[src/rtl/bin2bcd_seq.sv]
`default_nettype none
// ============================================================================
// Module   : bin2bcd_seq
// Purpose  : Sequential binary-to-BCD converter (iterative shift-and-add-3).
//            Converts one WIDTH-bit value per accepted start into DIGITS
//            BCD nibbles, one iteration per clock, WIDTH iterations total.
// Options  : `define LEADING_ZERO_BLANK_EN adds a registered per-digit
//            leading-zero blanking output (blank).
// Revision : 1.0 - initial release
// ============================================================================
module bin2bcd_seq #(
  parameter int WIDTH  = 8,
  parameter int DIGITS = 3
) (
  input  logic                  mclk,
  input  logic                  reset,
  input  logic                  start,
  input  logic [WIDTH-1:0]      bin,
  output logic                  busy,
  output logic                  done,
  output logic [4*DIGITS-1:0]   bcd
`ifdef LEADING_ZERO_BLANK_EN
  ,
  output logic [DIGITS-1:0]     blank
`endif
);

  localparam int CW = $clog2(WIDTH + 1);

  // True when DIGITS decimal digits can hold the largest WIDTH-bit value.
  function automatic bit range_ok();
    logic [127:0] p;
    p = 128'd1;
    for (int i = 0; i < DIGITS; i++) p = p * 128'd10;
    return p > ((128'd1 << WIDTH) - 128'd1);
  endfunction

  localparam bit RANGE_OK = range_ok();

  if (!RANGE_OK) begin : g_bad_params
    $error("bin2bcd_seq: DIGITS too small for WIDTH (need 10^DIGITS > 2^WIDTH-1)");
  end

  typedef enum logic [0:0] {
    IDLE  = 1'b0,
    SHIFT = 1'b1
  } state_t;

  state_t               state_q;
  logic [WIDTH-1:0]     shift_q;
  logic [4*DIGITS-1:0]  scratch_q;
  logic [CW-1:0]        cnt_q;
  logic [4*DIGITS-1:0]  bcd_q;
  logic                 busy_q;
  logic                 done_q;

  // Add-3 corrected scratch, and the next-iteration scratch/shift values.
  logic [4*DIGITS-1:0]  adj;
  logic [4*DIGITS-1:0]  scratch_d;
  logic [WIDTH-1:0]     shift_d;

  for (genvar gi = 0; gi < DIGITS; gi++) begin : g_add3
    logic [3:0] dig;
    assign dig            = scratch_q[4*gi +: 4];
    assign adj[4*gi +: 4] = (dig >= 4'd5) ? (dig + 4'd3) : dig;
  end

  // One shift of {scratch, shift register}; the scratch MSB never carries a
  // set bit because the digit count covers the full input range.
  assign scratch_d = {adj[4*DIGITS-2:0], shift_q[WIDTH-1]};
  assign shift_d   = shift_q << 1;

`ifdef LEADING_ZERO_BLANK_EN
  logic [DIGITS-1:0] dzero;
  logic [DIGITS-1:0] hz;
  logic [DIGITS-1:0] blank_d;
  logic [DIGITS-1:0] blank_q;

  // hz[i]: digit i and every higher digit of the finished result are zero.
  for (genvar gb = 0; gb < DIGITS; gb++) begin : g_blank
    assign dzero[gb] = (scratch_d[4*gb +: 4] == 4'd0);
    if (gb == DIGITS - 1) begin : g_top
      assign hz[gb] = dzero[gb];
    end else begin : g_chain
      assign hz[gb] = dzero[gb] & hz[gb+1];
    end
    if (gb == 0) begin : g_lsd
      assign blank_d[gb] = 1'b0;
    end else begin : g_upper
      assign blank_d[gb] = hz[gb];
    end
  end

  assign blank = blank_q;
`endif

  // Control FSM, datapath registers and registered outputs.
  always_ff @(posedge mclk) begin
    if (reset) begin
      state_q   <= IDLE;
      shift_q   <= '0;
      scratch_q <= '0;
      cnt_q     <= '0;
      bcd_q     <= '0;
      busy_q    <= 1'b0;
      done_q    <= 1'b0;
`ifdef LEADING_ZERO_BLANK_EN
      blank_q   <= '0;
`endif
    end else begin
      done_q <= 1'b0;
      case (state_q)
        IDLE: begin
          if (start) begin
            shift_q   <= bin;
            scratch_q <= '0;
            cnt_q     <= CW'(WIDTH);
            busy_q    <= 1'b1;
            state_q   <= SHIFT;
          end
        end
        SHIFT: begin
          scratch_q <= scratch_d;
          shift_q   <= shift_d;
          cnt_q     <= cnt_q - CW'(1);
          if (cnt_q == CW'(1)) begin
            bcd_q   <= scratch_d;
            done_q  <= 1'b1;
            busy_q  <= 1'b0;
            state_q <= IDLE;
`ifdef LEADING_ZERO_BLANK_EN
            blank_q <= blank_d;
`endif
          end
        end
        default: state_q <= IDLE;
      endcase
    end
  end

  assign busy = busy_q;
  assign done = done_q;
  assign bcd  = bcd_q;

endmodule
`default_nettype wire

[config.mk]
export PLATFORM = ihp-sg13g2
export DESIGN_NAME = bin2bcd_seq
export DESIGN_NICKNAME = d
export VERILOG_FILES = /design/src/rtl/bin2bcd_seq.sv
export SDC_FILE = /design/constraint.sdc
export NUM_CORES = 1
export LEC_CHECK = 0
export CAP_MARGIN = 20
export CORE_UTILIZATION = 55
export CTS_BUF_LIST = sg13g2_buf_8
export DETAILED_ROUTE_END_ITERATION = 12
export DONT_BUFFER_PORTS = 1
export PLACE_DENSITY = 0.74
export SLEW_MARGIN = 15
export SYNTH_ARGS = -nofsm -noshare
export SYNTH_HDL_FRONTEND = slang
export SYNTH_SLANG_ARGS = --single-unit
[constraint.sdc]
create_clock -name mclk -period 1.94 [get_ports mclk]
set_input_delay 0.291 -clock mclk [delete_from_list [all_inputs] [get_ports mclk]]
set_output_delay 0.291 -clock mclk [all_outputs]
set_load 0.01 [all_outputs]
==> run summary, run 1 <==
OUTCOME
------------------------------------------------------------------------------
Run status                                                        complete, no violations

CLOCK NETWORK
------------------------------------------------------------------------------
CTS H-tree lvls                                                              3
Cts hold-fix bufs                                                            0
Insertion delay of the later-clocked pin in the worst-skew pair        0.17 ns
CTS buffer count                                                             9
Clock Root Buffer                                                        buf_8
Clock sink total                                                            39
Post-CTS Repair Setup Buffers                                                0
Clock tree from TritonCTS                                                 done
Quantity of gates resized following cts                                      0
Number of buffers between clock root and the deepest sink                    2
Worst-path clk slew                                                    0.03 ns

ROUTE
------------------------------------------------------------------------------
Post-detailed-route via-to-cell ratio                                    6.044
Total wire length                                                 5852 microns
Per-cell routed wire length                                       23.41 microns
Metal4 Routed Length                                               198 microns
Remaining antenna violation count                                            0
Routed Metal3 length                                              2424 microns
Total number of vias                                                      1511
1st-pass router iterations                                                   4
Residual DRC                                                                 0
Iteration-0 DRC count of the detailed router                               128
Metal2 layer wirelength in the final routing                      3228 microns

CELLS AND AREA
------------------------------------------------------------------------------
Area grow syn2layout                                                    12.90%
Non-filler instance count after layout                                     250
Final nets                                                                 262
Fraction of layout instances using a drive strength above 1             5.200%
Cell area after layout                                              3954 sq um
Count of antenna diodes in the layout                                        0

SETUP PATH
------------------------------------------------------------------------------
CP peak stage delay                                                    0.25 ns
R2R Path Start                                                         state_q
Critical path capture point type                                          flop
Cells along the critical path                                     inv_2 -> nor4_2 -> nor2_1 -> buf_1 -> a21o_1
Worst R2R Path Depth                                                         5
Cell type of the slowest stage on the worst timing path               dfrbpq_1
Worst-path maximum fanout                                                    7
Data arrival time of the critical path                                 1.20 ns
Endpoint required time on the critical path                            1.99 ns
Setup slack of the most critical reg-to-reg path                       0.79 ns
Startpoint kind of the worst setup timing path                            flop
Critical Setup Path Class                                              reg2reg
Reg-to-Reg End                                                          bcd[2]

HOLD PATH
------------------------------------------------------------------------------
Hold Path Cell Cnt                                                           1
Class of the worst hold path                                            in2reg
Start point of the worst hold path                                       reset
End point of the worst hold path                                    shift_q[5]

GRT
------------------------------------------------------------------------------
Global-route wire length before repair                            9504 microns
Global-route total usage across every layer                             6.665%
Routing usage on Metal4                                               0.07366%
Initial antenna violation count                                              0
GR peak layer                                                           Metal2
Metal2 Resource Use GR                                                  17.90%
GR Util Metal3                                                          9.702%
Maximum number of pins on one net before global-route repair                26
Gr ovfl total                                                                0
Via count of the first global-routing pass                                1484

SYNTHESIS
------------------------------------------------------------------------------
Total standard cell area after synthesis                            3502 sq um
Most instantiated flip-flop cell in the synthesis netlist             dfrbpq_1
Area leader, netlist                                                  dfrbpq_1
Most common cell in the synthesized netlist                           dfrbpq_1
Count of warnings emitted by yosys                                           1
Synthesized area divided by synthesized cell count                 17.17 sq um
Share of the synthesized area in the top cell type                      54.56%
Top post-synthesis cells by area                                  dfrbpq_1 55%, a21oi_1 6.5%, o21ai_1 5.4%
Top cells by instance count after synthesis                       39 x dfrbpq_1, 26 x nand2_1, 25 x a21oi_1
Syn Inst Count                                                             204
Register area share after synthesis                                     54.56%
Number of unique standard cell types used by synthesis                      30
Synthesis-stage register bit count                                          39

TIMING
------------------------------------------------------------------------------
Final number of setup-violating endpoints                                    0
Post-Route Setup TNS                                                      0 ns
Period utilization                                                      59.50%
Final Max Tran Viols                                                         0
Max-fanout violation count                                                   0
Transition at the pin with the smallest max-transition slack         0.3729 ns
Post-layout worst setup margin                                       0.7857 ns
Worst-case clock skew                                              0.003005 ns
Endpoints failing hold                                                       0
Post-route minimum period                                             1.154 ns
RSZ-0062 raised after global routing                                     false
Slew HR                                                                 85.13%
Worst hold margin                                                    0.1747 ns
Top achievable clock speed                                           866.3 MHz

FLOORPLAN
------------------------------------------------------------------------------
Initial Utilization                                                     58.48%
X dimension of the die                                            114.8 microns
Height of the die                                                 114.8 microns
IO Pins                                                                     25
Area of the die                                                    13180 sq um
Tap cell count                                                               0
FP Rows                                                                     20
Core Footprint                                                      5988 sq um

PLACED DESIGN
------------------------------------------------------------------------------
Sum of net half-perimeters after detailed placement               4407 microns
Final RePlAce weighted congestion                                       0.4599
Number of placed instances, taps included                                  240
Minimum setup slack after placement                                  0.7483 ns
Cell Area, Placed                                                   3736 sq um
Port Buffers                                                                 0

PWR
------------------------------------------------------------------------------
Leakage power                                                         144.9 nW
Maximum vdd drop                                                      7.399 mV
Pwr per Cell Area                                                 439.6 nW/um^2

FLOW RUN
------------------------------------------------------------------------------
Max-cap violation count                                                      0

-- critical path, delay by kind of cell, from the launching register on --
family	cells	cell delay [ns]
AO/OA/AOI/OAI	1	0.14
buffers and inverters	2	0.24
flip-flops	1	0.25
AND/OR/NAND/NOR	2	0.40
-- power breakdown --
group	total, mW	switching, mW	internal (mW)
Clock	0.543	0.202	0.341
Sequential	1.13	0.0128	1.12
Combinational	0.0668	0.0419	0.0249
Total	1.74	0.256	1.48
-- registers in the layout, summed over array words and instances, names as in the netlist --
signal     count
shift_q        8
cnt_q          4
busy           1
bcd           12
done           1
scratch_q     12
state_q        1
-- final cells by class --
cell class                 count  area (sq um)
clock buffer                   9         212.3
inverter                       8         50.80
timing repair buffer           8         58.06
multi-input combinational    146          1433
clock inverter                 1         5.443
tie                           39         283.0
sequential                    39          1911
fill                         300          2034
-- layer usage --
metal / part of all wire (%) / up-vias
Metal1: - / 794
Metal2: 55 / 677
Metal3: 41 / 38
Metal4: 3.4 / 2
Metal5: 0.017 / -
-- placed cells by master (no fill, tap or decap) --
| cell | count |
|---|---|
| and3_1 | 2 |
| nand3b_1 | 2 |
| nand2_1 | 26 |
| a221oi_1 | 1 |
| buf_1 | 8 |
| nand2b_2 | 1 |
| nor2b_1 | 2 |
| nand2b_1 | 3 |
| a21o_1 | 12 |
| and2_1 | 3 |
| nor3_1 | 9 |
| a21oi_1 | 25 |
| inv_2 | 1 |
| or4_1 | 1 |
| buf_8 | 9 |
| xor2_1 | 2 |
| mux2_1 | 8 |
| or2_1 | 1 |
| nor2_1 | 14 |
| nor4_2 | 1 |
| dfrbpq_1 | 39 |
| nand3_1 | 8 |
| tiehi | 39 |
| inv_1 | 7 |
| inv_4 | 1 |
| o21ai_1 | 21 |
| a22oi_1 | 2 |
| or3_1 | 2 |
-- logic make-up (layout without fill, tap and decap cells) --
kind of cell           after synthesis  count (layout)  synth area share, %
AND/OR/NAND/NOR                     75              75                18.65
AO/OA/AOI/OAI                       61              61                17.30
flip-flops                          39              39                54.56
buffers and inverters               18              26                4.301
multiplexers                         8               8                4.145
XOR/XNOR                             2               2               0.8290
other                                1              39               0.2073
-- worst max path at each step --
stage | slack (ns) | from | to | cells past startpoint
3_5_place_dp | 0.75 | reset | bcd[2] | 5
5_1_grt | 0.64 | state_q | bcd[2] | 5
3_3_place_gp | 0.79 | reset | bcd[3] | 5
6_report | 0.79 | state_q | bcd[2] | 5
4_1_cts | 0.77 | state_q | bcd[2] | 5
2_1_floorplan | 0.89 | reset | bcd[9] | 7
-- through the flow --
step	total power [mW]	utilization, %
2_1_floorplan	1.193	-
3_5_place_dp	1.202	62.39
5_1_grt	1.788	66.03
3_3_place_gp	1.198	62.39
6_report	1.738	66.03
4_1_cts	1.752	66.03
No activity file was read; power rests on OpenSTA's default activity.
==> run 2: changes to the inputs <==
--- a/config.mk
+++ b/config.mk
@@ -10,7 +10,7 @@
 export CTS_BUF_LIST = sg13g2_buf_8
 export DETAILED_ROUTE_END_ITERATION = 12
 export DONT_BUFFER_PORTS = 1
-export PLACE_DENSITY = 0.74
+export PLACE_DENSITY = 0.77
 export SLEW_MARGIN = 15
 export SYNTH_ARGS = -nofsm -noshare
 export SYNTH_HDL_FRONTEND = slang
==> constraint.sdc (replaced) <==
create_clock -name mclk -period 1 [get_ports mclk]
set_input_delay 0.15 -clock mclk [delete_from_list [all_inputs] [get_ports mclk]]
set_output_delay 0.15 -clock mclk [all_outputs]
set_load 0.01 [all_outputs]
==> run 2 against run 1 <==
Against the previous run:
- largest cell class unchanged
- final area increased by 2.6%
- critical endpoint is now bcd[0]
- global-route usage decreased by 0.39 points
- clock power increased by 93%
- non-clock buffer count increased by 10
- critical path type unchanged
==> run summary, run 2 (synthesis results as in run 1) <==
OUTCOME
------------------------------------------------------------------------------
Run status                                                        complete, no violations

FLOORPLAN
------------------------------------------------------------------------------
Area of the die                                                    13180 sq um   unchanged
Tap cell count                                                               0   unchanged
FP Rows                                                                     20   unchanged
IO Pins                                                                     25   unchanged
Core Footprint                                                      5988 sq um   unchanged
Initial Utilization                                                     58.48%   unchanged
Height of the die                                                 114.8 microns   unchanged
X dimension of the die                                            114.8 microns   unchanged

SETUP PATH
------------------------------------------------------------------------------
Startpoint kind of the worst setup timing path                            flop
Setup slack of the most critical reg-to-reg path                       0.05 ns   -0.74 ns
R2R Path Start                                                         state_q
Critical Setup Path Class                                              reg2reg
CP peak stage delay                                                    0.24 ns   about the same
Cells along the critical path                                     inv_2 -> nor4_2 -> nor2_1 -> buf_1 -> a21o_1
Data arrival time of the critical path                                 1.00 ns   -0.20 ns
Critical path capture point type                                          flop
Worst R2R Path Depth                                                         5   unchanged
Reg-to-Reg End                                                          bcd[0]
Cell type of the slowest stage on the worst timing path               dfrbpq_1
Worst-path maximum fanout                                                    5   -2
Endpoint required time on the critical path                            1.05 ns   -0.94 ns

TIMING
------------------------------------------------------------------------------
RSZ-0062 raised after global routing                                     false
Top achievable clock speed                                            1052 MHz   +21%
Post-route minimum period                                            0.9505 ns   -0.2039 ns
Period utilization                                                      95.05%   +36 points
Post-Route Setup TNS                                                      0 ns   unchanged
Worst-case clock skew                                              0.002517 ns   -0.0004880 ns
Endpoints failing hold                                                       0   unchanged
Final number of setup-violating endpoints                                    0   unchanged
Transition at the pin with the smallest max-transition slack         0.2100 ns   -0.1629 ns
Worst hold margin                                                   0.03250 ns   -0.1422 ns
Slew HR                                                                 91.62%   +6.5 points
Final Max Tran Viols                                                         0   unchanged
Max-fanout violation count                                                   0   unchanged

HOLD PATH
------------------------------------------------------------------------------
Start point of the worst hold path                                       reset
Hold Path Cell Cnt                                                           1   unchanged
Class of the worst hold path                                            in2reg
End point of the worst hold path                                    shift_q[3]

CELLS AND AREA
------------------------------------------------------------------------------
Fraction of layout instances using a drive strength above 1             6.923%   +1.7 points
Area grow syn2layout                                                    15.80%
Cell area after layout                                              4055 sq um   +2.6%
Most used cells in the layout excluding fill and tap cells        39 x dfrbpq_1, 39 x tiehi, 26 x nand2_1
Final nets                                                                 272   +3.8%
Count of antenna diodes in the layout                                        0   unchanged

CLOCK NETWORK
------------------------------------------------------------------------------
CTS H-tree lvls                                                              3   unchanged
CTS buffer count                                                             9   unchanged
Clock sink total                                                            39   unchanged
Number of buffers between clock root and the deepest sink                    2   unchanged
Cts hold-fix bufs                                                            0   unchanged
Clock Root Buffer                                                        buf_8
Post-CTS Repair Setup Buffers                                                0   unchanged
Worst-path clk slew                                                    0.03 ns   about the same
Insertion delay of the later-clocked pin in the worst-skew pair        0.17 ns   about the same
Clock tree from TritonCTS                                                 done

GRT
------------------------------------------------------------------------------
Global-route wire length before repair                            8928 microns   -6.1%
GR Util Metal3                                                          9.646%   -0.056 points
Via count of the first global-routing pass                                1528   +3.0%
Maximum number of pins on one net before global-route repair                26   unchanged
GR peak layer                                                           Metal2
Gr ovfl total                                                                0   unchanged
Global-route total usage across every layer                             6.273%   -0.39 points
Initial antenna violation count                                              0   unchanged
Metal2 Resource Use GR                                                  15.95%   -2.0 points
Routing usage on Metal4                                                0.2947%   +0.22 points

PWR
------------------------------------------------------------------------------
Leakage power                                                         140.4 nW   -3.1%
Fraction of power consumed by sequential logic                           64.5%   -0.4 points
Relative contribution of the clock network to total power                31.1%   about the same
Internal power                                                        2.888 mW   +95%
Maximum vdd drop                                                      8.846 mV   +20%
Overall power                                                         3.389 mW   +95%
Net Sw Frac                                                             14.77%   +0.026 points
Pwr per Cell Area                                                 835.8 nW/um^2   +90%
Fraction of power consumed by combinational cells                         4.4%   +0.6 points
Net Switching                                                        0.5007 mW   +95%

ROUTE
------------------------------------------------------------------------------
Per-cell routed wire length                                       21.60 microns   -7.7%
Total number of vias                                                      1509   -0.13%
Residual DRC                                                                 0   unchanged
1st-pass router iterations                                                   4   unchanged
Post-detailed-route via-to-cell ratio                                    5.804   -4.0%
Remaining antenna violation count                                            0   unchanged
Total wire length                                                 5617 microns   -4.0%
Iteration-0 DRC count of the detailed router                               132   +3.1%

PLACED DESIGN
------------------------------------------------------------------------------
Port Buffers                                                                 0   unchanged
Sum of net half-perimeters after detailed placement               4139 microns   -6.1%
Final RePlAce weighted congestion                                       0.4449   -3.3%
Cell Area, Placed                                                   3828 sq um   +2.5%

FLOW RUN
------------------------------------------------------------------------------
Max-cap violation count                                                      0   unchanged

## run 2: cell count changes in the layout (fill, tap and decap cells not counted), sizes merged
| cell | delta |
|---|---|
| buf | +10 |
## run 2: worst max path at each step
stage,start,endpoint,slack (ns),cells past startpoint
2_1_floorplan,reset,bcd[9],0.09,7
3_3_place_gp,cnt_q[1],bcd[9],0.09,6
3_5_place_dp,cnt_q[1],bcd[5],0.07,6
4_1_cts,cnt_q[1],bcd[5],0.05,6
5_1_grt,state_q,cnt_q[3],0.003,6
6_report,state_q,bcd[0],0.05,5
## run 2: final cells by class
class / instances / area [sq um]
Fill cell: 296 / 1932
Sequential cell: 39 / 1911
Multi-Input combinational cell: 146 / 1433
Tie cell: 39 / 283.0
Clock buffer: 9 / 212.3
Timing Repair Buffer: 18 / 159.7
Inverter: 8 / 50.80
Clock inverter: 1 / 5.443
## run 2: metal layers
metal | share of wire (%) | wire length (microns)
Metal2 | 53 | 2953
Metal5 | 0.036 | 2
Metal3 | 44 | 2468
Metal4 | 3.4 | 193
## run 2: timing repair
action	in CTS	in global routing
gates resized for setup	0	3
endpoints found under the hold margin	0	0
endpoints found under the setup margin	0	7
## run 2: power groups by stage
stage	clock, mW	combinational [mW]	sequential (mW)
2_1_floorplan	0	0.117	2.20
3_3_place_gp	0	0.142	2.20
3_5_place_dp	0	0.144	2.20
4_1_cts	1.07	0.144	2.19
5_1_grt	1.13	0.170	2.19
6_report	1.05	0.149	2.19
## run 2: worst max-delay path, delay by kind of cell, from the launching register on
family                 cells  cell delay, ns
AND/OR/NAND/NOR            2            0.26
buffers and inverters      2            0.21
flip-flops                 1            0.24
AO/OA/AOI/OAI              1            0.13
## run 2: stage by stage
stage / instances / worst slack, ns / util [%]
after floorplan: 242 / 0.09321 / -
after global placement: 250 / 0.09061 / 63.94
after detailed placement: 250 / 0.06732 / 63.94
after CTS: 260 / 0.04784 / 67.58
after global routing: 260 / 0.002590 / 67.73
final: 260 / 0.04953 / 67.73
